### src/rtl/att_peso_seq_pkg.sv
// Shared training header: fixed-point defaults and the weight-update FSM encoding.
package att_peso_seq_pkg;
   localparam int DEF_WIDTH = 16;
   localparam int DEF_FRAC  = 10;

   typedef enum logic [1:0] {
      IDLE = 2'd0,
      ERR  = 2'd1,
      UPD  = 2'd2,
      DONE = 2'd3
   } state_t;
endpackage

### src/rtl/att_peso_seq_fx_mul_sat.sv
// Signed fixed-point multiply: full-width product, floor shift by FRAC, clamp to WIDTH.
module fx_mul_sat #(
   parameter int WIDTH = 16,
   parameter int FRAC  = 10
) (
   input  logic signed [WIDTH-1:0] a,
   input  logic signed [WIDTH-1:0] b,
   output logic signed [WIDTH-1:0] p,
   output logic                    ovf
);
   localparam logic [WIDTH-1:0] MAXV = {1'b0, {(WIDTH-1){1'b1}}};

   logic signed [2*WIDTH-1:0] prod, shf;
   logic [WIDTH:0] hi;

   assign prod = a * b;
   assign shf  = prod >>> FRAC;
   // Result fits only if the top WIDTH+1 bits are pure sign extension.
   assign hi   = shf[2*WIDTH-1:WIDTH-1];
   assign ovf  = !((&hi) || (~|hi));
   assign p    = ovf ? (shf[2*WIDTH-1] ? ~MAXV : MAXV) : shf[WIDTH-1:0];
endmodule

### src/rtl/att_peso_seq.sv
// Sequential delta-rule weight update: one error/gain step, then one channel per cycle.
module att_peso_seq
   import att_peso_seq_pkg::*;
#(
   parameter int N_IN  = 4,
   parameter int WIDTH = DEF_WIDTH,
   parameter int FRAC  = DEF_FRAC,
   localparam int IDX_W = (N_IN > 1) ? $clog2(N_IN) : 1
) (
   input  logic                    clk,
   input  logic                    rst,
   input  logic                    en,
   input  logic                    start,
   input  logic [WIDTH-1:0]        d,
   input  logic [WIDTH-1:0]        y,
   input  logic [WIDTH-1:0]        u,
   input  logic [N_IN*WIDTH-1:0]   in_vec,
   input  logic                    wload,
   input  logic [IDX_W-1:0]        wsel,
   input  logic [WIDTH-1:0]        wdata,
   output logic [N_IN*WIDTH-1:0]   w_vec,
   output logic                    busy,
   output logic                    done,
   output logic                    zero_err,
   output logic                    sat
);
   localparam logic [WIDTH-1:0] MAXV   = {1'b0, {(WIDTH-1){1'b1}}};
   localparam logic [IDX_W:0]   N_IN_L = N_IN[IDX_W:0];
   localparam logic [IDX_W-1:0] LAST   = N_IN_L[IDX_W-1:0] - 1'b1;

   state_t                        state;
   logic [IDX_W-1:0]              idx;
   logic [N_IN-1:0][WIDTH-1:0]    w_bank, in_r;
   logic [WIDTH-1:0]              d_r, y_r, u_r, k_r;
   logic                          sat_acc;

   logic [WIDTH:0]   diff_x, sum_x;
   logic [WIDTH-1:0] e_sat, k_p, dlt_p, sum_sat;
   logic             e_ovf, k_ovf, dlt_ovf, sum_ovf, sat_upd;

   // Error, widened by one bit so d-y never wraps before clamping.
   assign diff_x  = {d_r[WIDTH-1], d_r} - {y_r[WIDTH-1], y_r};
   assign e_ovf   = diff_x[WIDTH] ^ diff_x[WIDTH-1];
   assign e_sat   = e_ovf ? (diff_x[WIDTH] ? ~MAXV : MAXV) : diff_x[WIDTH-1:0];

   fx_mul_sat #(.WIDTH(WIDTH), .FRAC(FRAC)) u_k_mul (
      .a(u_r), .b(e_sat), .p(k_p), .ovf(k_ovf)
   );

   fx_mul_sat #(.WIDTH(WIDTH), .FRAC(FRAC)) u_dlt_mul (
      .a(k_r), .b(in_r[idx]), .p(dlt_p), .ovf(dlt_ovf)
   );

   assign sum_x   = {w_bank[idx][WIDTH-1], w_bank[idx]} + {dlt_p[WIDTH-1], dlt_p};
   assign sum_ovf = sum_x[WIDTH] ^ sum_x[WIDTH-1];
   assign sum_sat = sum_ovf ? (sum_x[WIDTH] ? ~MAXV : MAXV) : sum_x[WIDTH-1:0];
   assign sat_upd = sat_acc | dlt_ovf | sum_ovf;

   assign w_vec = w_bank;

   always_ff @(posedge clk or posedge rst) begin
      if (rst) begin
         state    <= IDLE;
         idx      <= '0;
         w_bank   <= '0;
         in_r     <= '0;
         d_r      <= '0;
         y_r      <= '0;
         u_r      <= '0;
         k_r      <= '0;
         sat_acc  <= 1'b0;
         busy     <= 1'b0;
         done     <= 1'b0;
         zero_err <= 1'b0;
         sat      <= 1'b0;
      end else if (en) begin
         case (state)
            IDLE: begin
               // A same-cycle preload lands before UPD reads the bank.
               if (wload && ({1'b0, wsel} < N_IN_L))
                  w_bank[wsel] <= wdata;
               if (start) begin
                  d_r      <= d;
                  y_r      <= y;
                  u_r      <= u;
                  in_r     <= in_vec;
                  idx      <= '0;
                  sat_acc  <= 1'b0;
                  zero_err <= 1'b0;
                  sat      <= 1'b0;
                  busy     <= 1'b1;
                  state    <= ERR;
               end
            end
            ERR: begin
               k_r     <= k_p;
               sat_acc <= e_ovf | k_ovf;
               if (e_sat == '0) begin
                  zero_err <= 1'b1;
                  sat      <= e_ovf | k_ovf;
                  done     <= 1'b1;
                  state    <= DONE;
               end else begin
                  state <= UPD;
               end
            end
            UPD: begin
               w_bank[idx] <= sum_sat;
               sat_acc     <= sat_upd;
               if (idx == LAST) begin
                  idx   <= '0;
                  sat   <= sat_upd;
                  done  <= 1'b1;
                  state <= DONE;
               end else begin
                  idx <= idx + 1'b1;
               end
            end
            DONE: begin
               done  <= 1'b0;
               busy  <= 1'b0;
               state <= IDLE;
            end
            default: state <= IDLE;
         endcase
      end
   end
endmodule

### config.mk
export PLATFORM = ihp-sg13g2
export DESIGN_NAME = att_peso_seq
export DESIGN_NICKNAME = d
export VERILOG_FILES = /design/src/rtl/att_peso_seq_pkg.sv /design/src/rtl/att_peso_seq_fx_mul_sat.sv /design/src/rtl/att_peso_seq.sv
export SDC_FILE = /design/constraint.sdc
export NUM_CORES = 2
export LEC_CHECK = 0
export ABC_AREA = 1
export BUFFER_PORTS_ARGS = -buffer_cell sg13g2_buf_2
export CAP_MARGIN = 5
export CORE_MARGIN = 30
export CORE_UTILIZATION = 59
export DETAILED_ROUTE_END_ITERATION = 7
export PLACE_DENSITY = 0.8
export SLEW_MARGIN = 5
export SYNTH_ARGS = -nofsm -noshare
export SYNTH_HDL_FRONTEND = slang
export SYNTH_SLANG_ARGS = --single-unit
### constraint.sdc
create_clock -name clk -period 5.9 [get_ports clk]
set_input_delay 0 -clock clk [delete_from_list [all_inputs] [get_ports clk]]
set_output_delay 0 -clock clk [all_outputs]
set_load 0.02 [all_outputs]
### ihp-sg13g2_excerpts/config.mk
# From ihp-sg13g2/config.mk (excerpt)
# A value set with ?= is a default, which the design's own settings replace.
export DONT_USE_CELLS += \
sg13g2_lgcp_1 \
sg13g2_sighold \
sg13g2_slgcp_1 \
sg13g2_dfrbp_2
export IO_PLACER_V ?= Metal2
export IO_PLACER_H ?= Metal3
export MIN_ROUTING_LAYER    ?= Metal2
export MAX_ROUTING_LAYER    ?= Metal5
### ihp-sg13g2_excerpts/tech.lef
# From ihp-sg13g2/lef/sg13g2_tech.lef (excerpt)
LAYER Metal1
  TYPE ROUTING ;
  DIRECTION HORIZONTAL ;
  PITCH 0.42 ;
  WIDTH 0.16 ;
END Metal1
LAYER Metal2
  TYPE ROUTING ;
  DIRECTION VERTICAL ;
  PITCH 0.48 ;
  WIDTH 0.20 ;
END Metal2
LAYER Metal3
  TYPE ROUTING ;
  DIRECTION HORIZONTAL ;
  PITCH 0.42 ;
  WIDTH 0.20 ;
END Metal3
LAYER Metal4
  TYPE ROUTING ;
  DIRECTION VERTICAL ;
  PITCH 0.48 ;
  WIDTH 0.20 ;
END Metal4
LAYER Metal5
  TYPE ROUTING ;
  DIRECTION HORIZONTAL ;
  PITCH 0.42 ;
  WIDTH 0.20 ;
END Metal5
# From ihp-sg13g2/lef/sg13g2_stdcell.lef (excerpt)
SITE CoreSite
  CLASS CORE ;
  SIZE 0.48 BY 3.78 ;
END CoreSite
### ihp-sg13g2_excerpts/setRC.tcl
# From ihp-sg13g2/setRC.tcl (excerpt)
# kohm/um and pF/um, for estimates until the routed wires are extracted.
set_layer_rc -layer Metal2 -resistance 2.53519E-03 -capacitance 1.69121E-04
set_layer_rc -layer Metal3 -resistance 1.54329E-03 -capacitance 1.82832E-04
set_layer_rc -layer Metal4 -resistance 6.31424E-04 -capacitance 1.66454E-04
set_layer_rc -layer Metal5 -resistance 6.84051E-04 -capacitance 8.57431E-05
set_wire_rc -signal -resistance 2.07259E-03 -capacitance 1.73072E-04
set_wire_rc -clock -resistance 2.48603E-03 -capacitance 1.44812E-04
### ihp-sg13g2_excerpts/cells.lib
/* Excerpt of the cell library that the flow read, with its values unchanged. It holds, for a
   selection of cell families, the type with the most total area after synthesis. It also covers
   part of the worst setup path after synthesis. Delay tables are given for some arcs of that path.
   Further tables are examples, with their first few index points only. Everything else is left out.
   */
/* ihp-sg13g2/lib/sg13g2_stdcell_typ_1p20V_25C.lib */
library (sg13g2_stdcell_typ_1p20V_25C) {
  delay_model : table_lookup;
  capacitive_load_unit (1,pf);
  leakage_power_unit : "1pW";
  time_unit : "1ns";
  voltage_unit : "1V";
  nom_temperature : 25;
  nom_voltage : 1.2;
  operating_conditions (sg13g2_stdcell_typ_1p20V_25C) {
    process : 1;
    temperature : 25;
    voltage : 1.2;
  }
  power_lut_template (POWER_7x7ds1) {
    variable_1 : input_transition_time;
    variable_2 : total_output_net_capacitance;
  }
  lu_table_template (TIMING_DELAY_7x7ds1) {
    variable_1 : input_net_transition;
    variable_2 : total_output_net_capacitance;
  }
  power_lut_template (passive_POWER_7x1ds1) {
    variable_1 : input_transition_time;
  }
  cell (sg13g2_a21oi_2) {
    area : 14.5152;
    pin (Y) {
      direction : "output";
      function : "!((A1*A2)+B1)";
      timing () {
        related_pin : "A1";
        timing_sense : negative_unate;
        timing_type : combinational;
        cell_rise (TIMING_DELAY_7x7ds1) {
          index_1 ("0.0186, 0.0966, 0.174, 0.3294, 0.6408, 1.263, 2.5074");
          index_2 ("0.001, 0.0468, 0.078, 0.1296, 0.216, 0.36, 0.6");
          values ( \
            "0.0426892, 0.17852, 0.269002, 0.418546, 0.668609, 1.08553, 1.78121", \
            "0.0672979, 0.210893, 0.301835, 0.45173, 0.702437, 1.11971, 1.81559", \
            "0.0802396, 0.238021, 0.330107, 0.480263, 0.7311, 1.14825, 1.84389", \
            "0.0951889, 0.285704, 0.384, 0.537452, 0.789222, 1.20678, 1.90207", \
            "0.110399, 0.361723, 0.476112, 0.64425, 0.905577, 1.32634, 2.02224", \
            "0.124845, 0.46811, 0.612654, 0.813549, 1.10723, 1.55231, 2.25791", \
            "0.1438, 0.608124, 0.804323, 1.06648, 1.4228, 1.93615, 2.69882" \
          );
        }
      }
    }
    pin (A1) {
      direction : "input";
      capacitance : 0.00581304;
    }
    pin (A2) {
      direction : "input";
      capacitance : 0.00608028;
    }
    pin (B1) {
      direction : "input";
      capacitance : 0.00564011;
    }
  }
  cell (sg13g2_dfrbpq_1) {
    area : 48.9888;
    cell_leakage_power : 510.516;
    pin (Q) {
      direction : "output";
      function : "IQ";
      timing () {
        related_pin : "CLK";
        timing_sense : non_unate;
        timing_type : rising_edge;
        cell_rise (TIMING_DELAY_7x7ds1) {
          index_1 ("0.0186, 0.0966, 0.174, 0.3294, 0.6408, 1.263, 2.5074");
          index_2 ("0.001, 0.0234, 0.039, 0.0648, 0.108, 0.18, 0.3");
          values ( \
            "0.156312, 0.221556, 0.264872, 0.336742, 0.456284, 0.655461, 0.98727", \
            "0.193883, 0.259702, 0.303134, 0.374646, 0.494267, 0.693571, 1.02603", \
            "0.219552, 0.28525, 0.328671, 0.400172, 0.519756, 0.718981, 1.05283", \
            "0.258003, 0.323679, 0.367198, 0.438686, 0.558207, 0.75734, 1.0894", \
            "0.313349, 0.378983, 0.422406, 0.494019, 0.613563, 0.812697, 1.14462", \
            "0.389671, 0.455303, 0.498808, 0.570266, 0.689911, 0.889149, 1.22102", \
            "0.492522, 0.55849, 0.601935, 0.673454, 0.793027, 0.992345, 1.32417" \
          );
        }
      }
    }
    pin (CLK) {
      direction : "input";
      capacitance : 0.00276968;
      internal_power () {
        rise_power (passive_POWER_7x1ds1) {
          index_1 ("0.0186, 0.0966");
          values ( \
            "0.0110468, 0.0106605" \
          );
        }
      }
    }
    pin (D) {
      direction : "input";
      capacitance : 0.00141962;
    }
    pin (RESET_B) {
      direction : "input";
      capacitance : 0.00508666;
    }
    ff (IQ,IQN) {
      clear : "RESET_B'";
      clocked_on : "CLK";
      next_state : "D";
    }
  }
  cell (sg13g2_inv_4) {
    area : 10.8864;
    pin (Y) {
      direction : "output";
      function : "!(A)";
      timing () {
        related_pin : "A";
        timing_sense : negative_unate;
        timing_type : combinational;
        cell_fall (TIMING_DELAY_7x7ds1) {
          index_1 ("0.0186, 0.0966, 0.174, 0.3294, 0.6408, 1.263, 2.5074");
          index_2 ("0.001, 0.0936, 0.156, 0.2592, 0.432, 0.72, 1.2");
          values ( \
            "0.0162646, 0.0721143, 0.106943, 0.164463, 0.260761, 0.421334, 0.688736", \
            "0.0319803, 0.117677, 0.155566, 0.214491, 0.310953, 0.471342, 0.73874", \
            "0.0399339, 0.151627, 0.196367, 0.260684, 0.359729, 0.520436, 0.787565", \
            "0.0498548, 0.202455, 0.260076, 0.338028, 0.4494, 0.616963, 0.884761", \
            "0.0632911, 0.277363, 0.355427, 0.458509, 0.59727, 0.791468, 1.07765", \
            "0.0809626, 0.381209, 0.492814, 0.63427, 0.822692, 1.06998, 1.41155", \
            "0.10351, 0.516585, 0.67809, 0.883321, 1.14304, 1.48649, 1.93155" \
          );
        }
      }
    }
    pin (A) {
      direction : "input";
      capacitance : 0.0112211;
    }
  }
  cell (sg13g2_nand2_1) {
    area : 7.2576;
    cell_leakage_power : 81.2456;
    pin (Y) {
      direction : "output";
      function : "!(A*B)";
    }
    pin (A) {
      direction : "input";
      capacitance : 0.00288593;
    }
    pin (B) {
      direction : "input";
      capacitance : 0.00297812;
    }
  }
  cell (sg13g2_xor2_1) {
    area : 14.5152;
    cell_leakage_power : 184.817;
    pin (X) {
      direction : "output";
      function : "(A^B)";
      internal_power () {
        related_pin : "B";
        rise_power (POWER_7x7ds1) {
          index_1 ("0.0186, 0.0966");
          index_2 ("0.001, 0.0234, 0.039");
          values ( \
            "0.00742155, 0.00698425, 0.00675817", \
            "0.00669373, 0.00663575, 0.00648968" \
          );
        }
      }
    }
    pin (A) {
      direction : "input";
      capacitance : 0.00574527;
    }
    pin (B) {
      direction : "input";
      capacitance : 0.00513561;
    }
  }
}
# Word-level counts from Yosys, hierarchy flattened
# Cells that the tools add are included.
totals:
  register_bits: 201
  input_bits: 135
  out_inout_bits: 68
classes:
  addsub: 3
  multipliers: 2
  n_lt_le_gt_ge: 4
  n_eq_ne: 8
  mux: 38
  bitwise_logic: 5
  reduce_logical: 29
ops:
  columns: ["cell", "n"]
  rows:
  - ["$mux W16", 12]
  - ["$bwmux W64", 2]
  - ["$pmux W64 S2", 1]
  - ["$bmux W16 S2", 2]
  - ["$demux W16 S2", 2]
  - ["$mul A16 B16 Y32", 2]
  - ["$mux W64", 1]
  - ["$reduce_and A3 Y1", 6]
  - ["$add A16 B16 Y17", 1]
  - ["$sub A16 B16 Y17", 1]
  - ["$logic_not A16 Y1", 1]
  - ["$reduce_and A7 Y1", 2]
  - ["$reduce_or A7 Y1", 2]
  - ["$pmux W1 S3", 3]
  - ["$mux W2", 4]
  - ["$ne A2 B2 Y1 const B", 4]
  - ["$pmux W2 S4", 1]
  - ["$reduce_and A4 Y1", 2]
  - ["$mux W1", 7]
  - ["$eq A2 B2 Y1 const B", 3]
  - ["$lt A2 B3 Y1 const B", 2]
  - ["$reduce_bool A2 Y1", 3]
  - ["$reduce_bool A3 Y1", 2]
  - ["$reduce_and A5 Y1", 1]
  - ["other kinds (12)", 22]

# Longest topological paths before layout
logic_depth:
  depth_word: 12
  ltp_mapped: 83
  depth_no_buf: 78

# Cells and area by module
# From an unflattened synthesis, not the netlist that was laid out.
hier_totals:
  cells_unflattened: 5372
  area_unflattened_um2: 61093.8
modules_own_cells:
  columns: ["module", "instances", "cells_per_inst", "area_each_um2"]
  rows:
  - ["fx_mul_sat", 2, 2088, 20817.9]
  - ["att_peso_seq", 1, 1196, 19458.1]

# Worst setup path before layout
# No wires, ideal clock.
synth_timing:
  path_kind: "flip-flop to flip-flop"
  from: "reg idx[1]"
  to: "reg w_bank, in the netlist w_vec[21]"
  setup_time_ns: 0.121
  t_arrival_ns: 5.470
  required_time_ns: 5.779
  setup_slack_ns: 0.309
  path_stages_with_launch: 69
  path_buffers: 7
  cell_sequence: "dfrbpq_1 -> buf_16 -> nand2_2 -> buf_16 -> inv_8 -> buf_16 -> nand2_2 -> nor2b_2 -> nand2_2 -> buf_8 -> inv_4 -> nor2_1 -> xor2_1 -> xor2_1 -> xor2_1 -> xor2_1 -> xor2_1 -> xor2_1 -> (+33 left out) -> nand3_1 -> nand2_2 -> nand3_1 -> nand2_2 -> nand3_1 -> nand2_2 -> nand3_1 -> nand2_2 -> nand3_1 -> nand2_1 -> nand2_2 -> nand2_2 -> buf_8 -> buf_16 -> nand3_1 -> nand2_2 -> nand2_2 -> a21oi_2"
synth_via:
  elab_chain_len: 12
  word_cells_on_any_way: 22
synth_rtl:
  columns: ["element", "line_no", "rtl"]
  rows:
  - ["from (decl)", "att_peso_seq.sv:32", "logic [IDX_W-1:0] idx;"]
  - ["from (signal assigned)", "att_peso_seq.sv:116", "idx <= idx + 1'b1;"]
  - ["$bmux W16 S2", "att_peso_seq.sv:51", ".a(k_r), .b(in_r[idx]), .p(dlt_p), .ovf(dlt_ovf)"]
  - ["$mux W16 (implied by the code)", "att_peso_seq.sv:51", null]
  - ["$mul A16 B16 Y32", "att_peso_seq_fx_mul_sat.sv:16", "assign prod = a * b;"]
  - ["$reduce_or A7 Y1", "att_peso_seq_fx_mul_sat.sv:20", "assign ovf = !((&hi) || (~|hi));"]
  - ["$logic_not A1 Y1", "att_peso_seq_fx_mul_sat.sv:20", null]
  - ["$logic_or A1 B1 Y1", "att_peso_seq_fx_mul_sat.sv:20", null]
  - ["$mux W16", "att_peso_seq_fx_mul_sat.sv:21", "assign p = ovf ? (shf[2*WIDTH-1] ? ~MAXV : MAXV) : shf[WIDTH-1:0];"]
  - ["$add A16 B16 Y17", "att_peso_seq.sv:54", "assign sum_x = {w_bank[idx][WIDTH-1], w_bank[idx]} + {dlt_p[WIDTH-1], dlt_p};"]
  - ["$mux W16 / $xor A1 B1 Y1 (equally long branches)", "att_peso_seq.sv:56, att_peso_seq.sv:55", null]
  - ["$mux W16", "att_peso_seq.sv:56", "assign sum_sat = sum_ovf ? (sum_x[WIDTH] ? ~MAXV : MAXV) : sum_x[WIDTH-1:0];"]
  - ["$bwmux W64 *", "att_peso_seq.sv:108", "w_bank[idx] <= sum_sat;"]
  - ["$pmux W64 S2 *", "att_peso_seq.sv:77", "case (state)"]
  - ["to (signal, indexed assignment)", "att_peso_seq.sv:81", "w_bank[wsel] <= wdata;"]
  - ["to (signal, indexed assignment)", "att_peso_seq.sv:108", null]
  - ["to (decl)", "att_peso_seq.sv:33", "logic [N_IN-1:0][WIDTH-1:0] w_bank, in_r;"]
# Every way passes the cells marked *; elsewhere a longest branch is shown, timed or not. The select of a mux whose other input is x is not followed.
# A chain may end at the register's enable or synchronous reset.

# Final worst setup path
layout_timing:
  from: "reg idx[1]"
  to: "reg w_bank, in the netlist w_vec[37]"
# The elaborated chain is that of the path after synthesis.

# The excerpt's cells in the synthesized netlist
synth_cell_usage:
  columns: ["lib_cell", "n", "total_area_um2"]
  rows:
  - ["dfrbpq_1", 201, 9846.7]
  - ["xor2_1", 552, 8012.4]
  - ["nand2_1", 950, 6894.7]
  - ["a21oi_2", 51, 740.3]
  - ["inv_4", 14, 152.4]
  - ["types not in the excerpt (35)", 3771, 37103.8]
  - ["all cells", 5539, 62750.4]

# Cell delays on the worst setup path before layout
# No wires, ideal clock.
synth_launch:
  path_kind: "flip-flop to flip-flop"
  launch_clock_arrival_ns: 0.0000
synth_path_arcs:
  columns: ["lib_cell", "arc", "edge_in_out", "input_transition_ns", "fanout", "load_pF", "cell_delay_ns"]
  rows:
  - ["dfrbpq_1", "CLK to Q", "rise to rise", 0.0000, 1, 0.0173, 0.1948]
  - ["buf_16", "A to X", "rise to rise", 0.0798, 9, 0.0560, 0.0966]
  - ["nand2_2", "B to Y", "rise to fall", 0.0304, 2, 0.0196, 0.0785]
  - ["buf_16", "A to X", "fall to fall", 0.0708, 10, 0.0494, 0.0966]
  - ["inv_8", "A to Y", "fall to rise", 0.0268, 7, 0.0355, 0.0310]
  - ["buf_16", "A to X", "rise to rise", 0.0270, 10, 0.0325, 0.0663]
  - ["nand2_2", "A to Y", "rise to fall", 0.0225, 1, 0.0026, 0.0324]
  - ["nor2b_2", "B_N to Y", "fall to fall", 0.0236, 1, 0.0055, 0.0783]
  - ["nand2_2", "A to Y", "fall to rise", 0.0306, 1, 0.0087, 0.0351]
  - ["buf_8", "A to X", "rise to rise", 0.0358, 7, 0.0402, 0.0796]
  - ["inv_4", "A to Y", "rise to fall", 0.0340, 3, 0.0167, 0.0298]
  - ["nor2_1", "B to Y", "fall to rise", 0.0216, 2, 0.0087, 0.0822]
  - ["(+45 left out)", null, null, null, null, null, null]
  - ["nand3_1", "A to Y", "rise to fall", 0.0369, 2, 0.0084, 0.0958]
  - ["nand2_2", "A to Y", "fall to rise", 0.0954, 2, 0.0056, 0.0478]
  - ["nand3_1", "A to Y", "rise to fall", 0.0370, 3, 0.0088, 0.0983]
  - ["nand2_1", "A to Y", "fall to rise", 0.0980, 1, 0.0057, 0.0619]
  - ["nand2_2", "A to Y", "rise to fall", 0.0487, 2, 0.0085, 0.0537]
  - ["nand2_2", "A to Y", "fall to rise", 0.0450, 1, 0.0087, 0.0392]
  - ["buf_8", "A to X", "rise to rise", 0.0346, 6, 0.0319, 0.0758]
  - ["buf_16", "A to X", "rise to rise", 0.0300, 10, 0.0347, 0.0682]
  - ["nand3_1", "A to Y", "rise to fall", 0.0231, 1, 0.0055, 0.0729]
  - ["nand2_2", "A to Y", "fall to rise", 0.0736, 4, 0.0227, 0.0730]
  - ["nand2_2", "A to Y", "rise to fall", 0.0644, 1, 0.0059, 0.0520]
  - ["a21oi_2", "A1 to Y", "fall to rise", 0.0384, 1, 0.0014, 0.0502]
synth_path_end:
  t_arrival_ns: 5.4696
  required_time_ns: 5.7789
  setup_slack_ns: 0.3093

==> results.cfg <==
[grt]
grt_pass1_wl_um = 272000
antenna_found_initial = 1
use_metal3_pct = 20.6
grt_overflow = 0
busiest_layer = Metal2
use_metal4_pct = 4.54
grt_max_degree = 9
metal2_usage_pct = 37.4
grt_util_all_layers_pct = 15.1
first_global_vias = 40300

[finish]
fillCellCount = 4511
diodes = 0
fin_cells = 7338
drive_above_1_share_pct = 14.7
nets = 7471
fin_util_pct = 74.7
area_growth_pct = 25.9

[worst_setup_path]
worstPathArrival_ps = 7790
cp_max_fo = 8
cp_data_required_time_ps = 6040
cpMostUsedCell = nand2_2
cp-end-kind = flop
cpPeakStageDelay_ps = 230
slowest_stage = xnor2_1
cp-start-kind = flop
critPathKind = flop to flop

[sta]
finClkSkew_ps = 18.2
final_max_slew_viol_count = 0
fmax_ghz = 0.131
layout_worst_path_cycle_share_pct = 130
setup_violations = 82
tightest_slew_ps = 423
postLayoutSetupSlackWorst_ps = -1750
finalHoldViolCount = 0
drv_fanout = 0
post-route-min-period_ps = 7650
relSlewSlack_pct = 83.1
grt_setup_unrepaired = true

[yosys]
synth.distinct_cells = 40
syn_area_mm2 = 0.0628
yosysTopAreaCell = dfrbpq_1
synth_nets = 5674
avgSynthCellArea_um2 = 11.3
synthCells = 5539
synth-seq-cells = 201
synth_seq_area_share_pct = 15.7
synthTopCellsByArea = dfrbpq_1 16%, xor2_1 13%, nand2_1 11%
synth.top_cell.area_share_pct = 15.7
synth_warnings = 1

[clock_network]
clockBufferDepth = 3
clock_latency_ps = 280
clkTransAtPathRegs_ps = 30
cts_tree = done
htree_levels = 2
clock_sinks = 201
cts_root_buf = buf_16
cts_inserted_buffers = 31

[place]
dp.cells = 6686
port_buffers = 202
pre_cts_ws_ps = -407
hpwlAfterDp_um = 126000
gp_congestion = 0.524

[route]
via_per_inst = 6.28
dr.pass1.iters = 5
drt-total-wl_um = 197000
antenna_left = 0
vias = 46000
drc = 0
dr.first_iter.drc_count = 3932
post_drt_wl_per_cell_um = 26.8

[die]
ios = 203
die_width_um = 386
rows = 86
fp.dieH_um = 386
design.core.area_mm2 = 0.106
dieArea_mm2 = 0.149
start_util_pct = 59.3
tap_cells = 0

[job]
max_cap_violations = 0

[min_path]
holdCritPathClass = input pin to flop

[run_status]
status = complete, but fails checks
violations = setup timing
==> kinds of logic after synthesis <==
kind of cell	count (synthesis)	synth area share (%)
flip-flops	201	15.7
buffers and inverters	737	10.5
multiplexers	64	1.85
AO/OA/AOI/OAI	792	13.0
XOR/XNOR	949	22.0
AND/OR/NAND/NOR	2796	37.0
==> metrics by stage <==
stage          TNS, ps  instance area [um2]  hold WS (ps)
2_1_floorplan        0                62800          73.8
3_3_place_gp     -1500                70400           175
3_5_place_dp    -25830                70400           179
4_1_cts         -12990                77000          33.0
5_1_grt        -141830                79000          44.8
6_report       -124100                79000          65.3
==> path summary, 6_finish.rpt <==
path,startpoint,to,slack (ps),cells past startpoint
max,idx[1]$_DFFE_PP0P_,w_vec[37]$_DFFE_PP0P_,-1750,65
min,wdata[4],w_vec[4]$_DFFE_PP0P_,70,4
max reg2reg,idx[1]$_DFFE_PP0P_,w_vec[37]$_DFFE_PP0P_,-1750,65
min reg2reg,y_r[7]$_DFFE_PP0P_,y_r[7]$_DFFE_PP0P_,310,2
max in group asynchronous,rst,in_r[7]$_DFFE_PP0P_,4190,8
min in group asynchronous,rst,in_r[3]$_DFFE_PP0P_,130,2
==> per-layer routing <==
metal	vias up	routed length, um
Metal2	20400	87900
Metal3	4335	70200
Metal5	-	1530
Metal1	21100	-
Metal4	191	37200
==> registers in the layout, indices dropped and copies added, names as in the netlist <==
signal    flops
busy          1
zero_err      1
state         2
sat_acc       1
u_r          16
y_r          16
w_vec        64
sat           1
d_r          16
done          1
k_r          16
in_r         64
idx           2
==> layout by cell type (no fill, tap or decap), types with 18 or more instances in the layout <==
cell type      netlist  final
a21o_1             159    159
a21oi_1            416    369
a21oi_2             51     98
a22oi_1             65     65
and2_1             172    170
buf_1              103   1528
buf_16              21     38
buf_2               39    280
buf_4               34     24
buf_8               45     65
dfrbpq_1           201    197
dlygate4sd3_1        0    113
inv_1              441    439
inv_2               26     28
mux2_1              64     64
nand2_1            950    824
nand2_2            242    368
nand2b_1           119    114
nand2b_2            16     21
nand3_1            335    335
nor2_1             681    648
nor2_2              53     86
nor2b_1            148    136
nor2b_2             26     38
o21ai_1             99     99
or2_1               18     18
xnor2_1            397    397
xor2_1             552    552
==> what timing repair did <==
action / 4_1_cts / 5_1_grt
endpoints found under the hold margin: 113 / 0
pin swaps: 133 / 229
setup buffers: 378 / 196
hold buffers: 113 / 0
setup endpoints to repair: 81 / 82
resized for setup: 95 / 216
==> cells in the mapped netlist (all sizes together) <==
library cell  number
nor2b            174
xnor2            397
xor2             552
o21ai             99
nand3b            16
a221oi             2
inv              487
nor4               1
nand4              4
nand2b           135
a21o             159
nand2           1192
dlygate4sd2        8
nor2             734
and3               1
nor3              11
dfrbpq           201
or2               20
and2             172
mux2              64
buf              242
nand3            335
a21oi            467
and4               1
a22oi             65
==> area by class of cell <==
| type | instances | area (um2) | share of cell area (%) |
|---|---|---|---|
| multi-input combinational | 4601 | 47200 | 59.7 |
| timing repair buffer | 2014 | 17500 | 22.2 |
| sequential | 201 | 9850 | 12.5 |
| inverter | 487 | 2880 | 3.64 |
| clock buffer | 34 | 1540 | 1.95 |
| clock inverter | 1 | 5.44 | 0.00689 |
==> worst max-delay path, delay by kind of cell (launching register included) <==
family	cells	cell delay (ps)
and+or+nand+nor	32	3200
xor gates and xnor gates	10	1800
buffers and inverters	17	1560
AOI/OAI and AO/OA	6	790
DFF	1	200
Power is not shown: default switching activity piles up to over one toggle a cycle in this logic, so the estimate is an artifact.
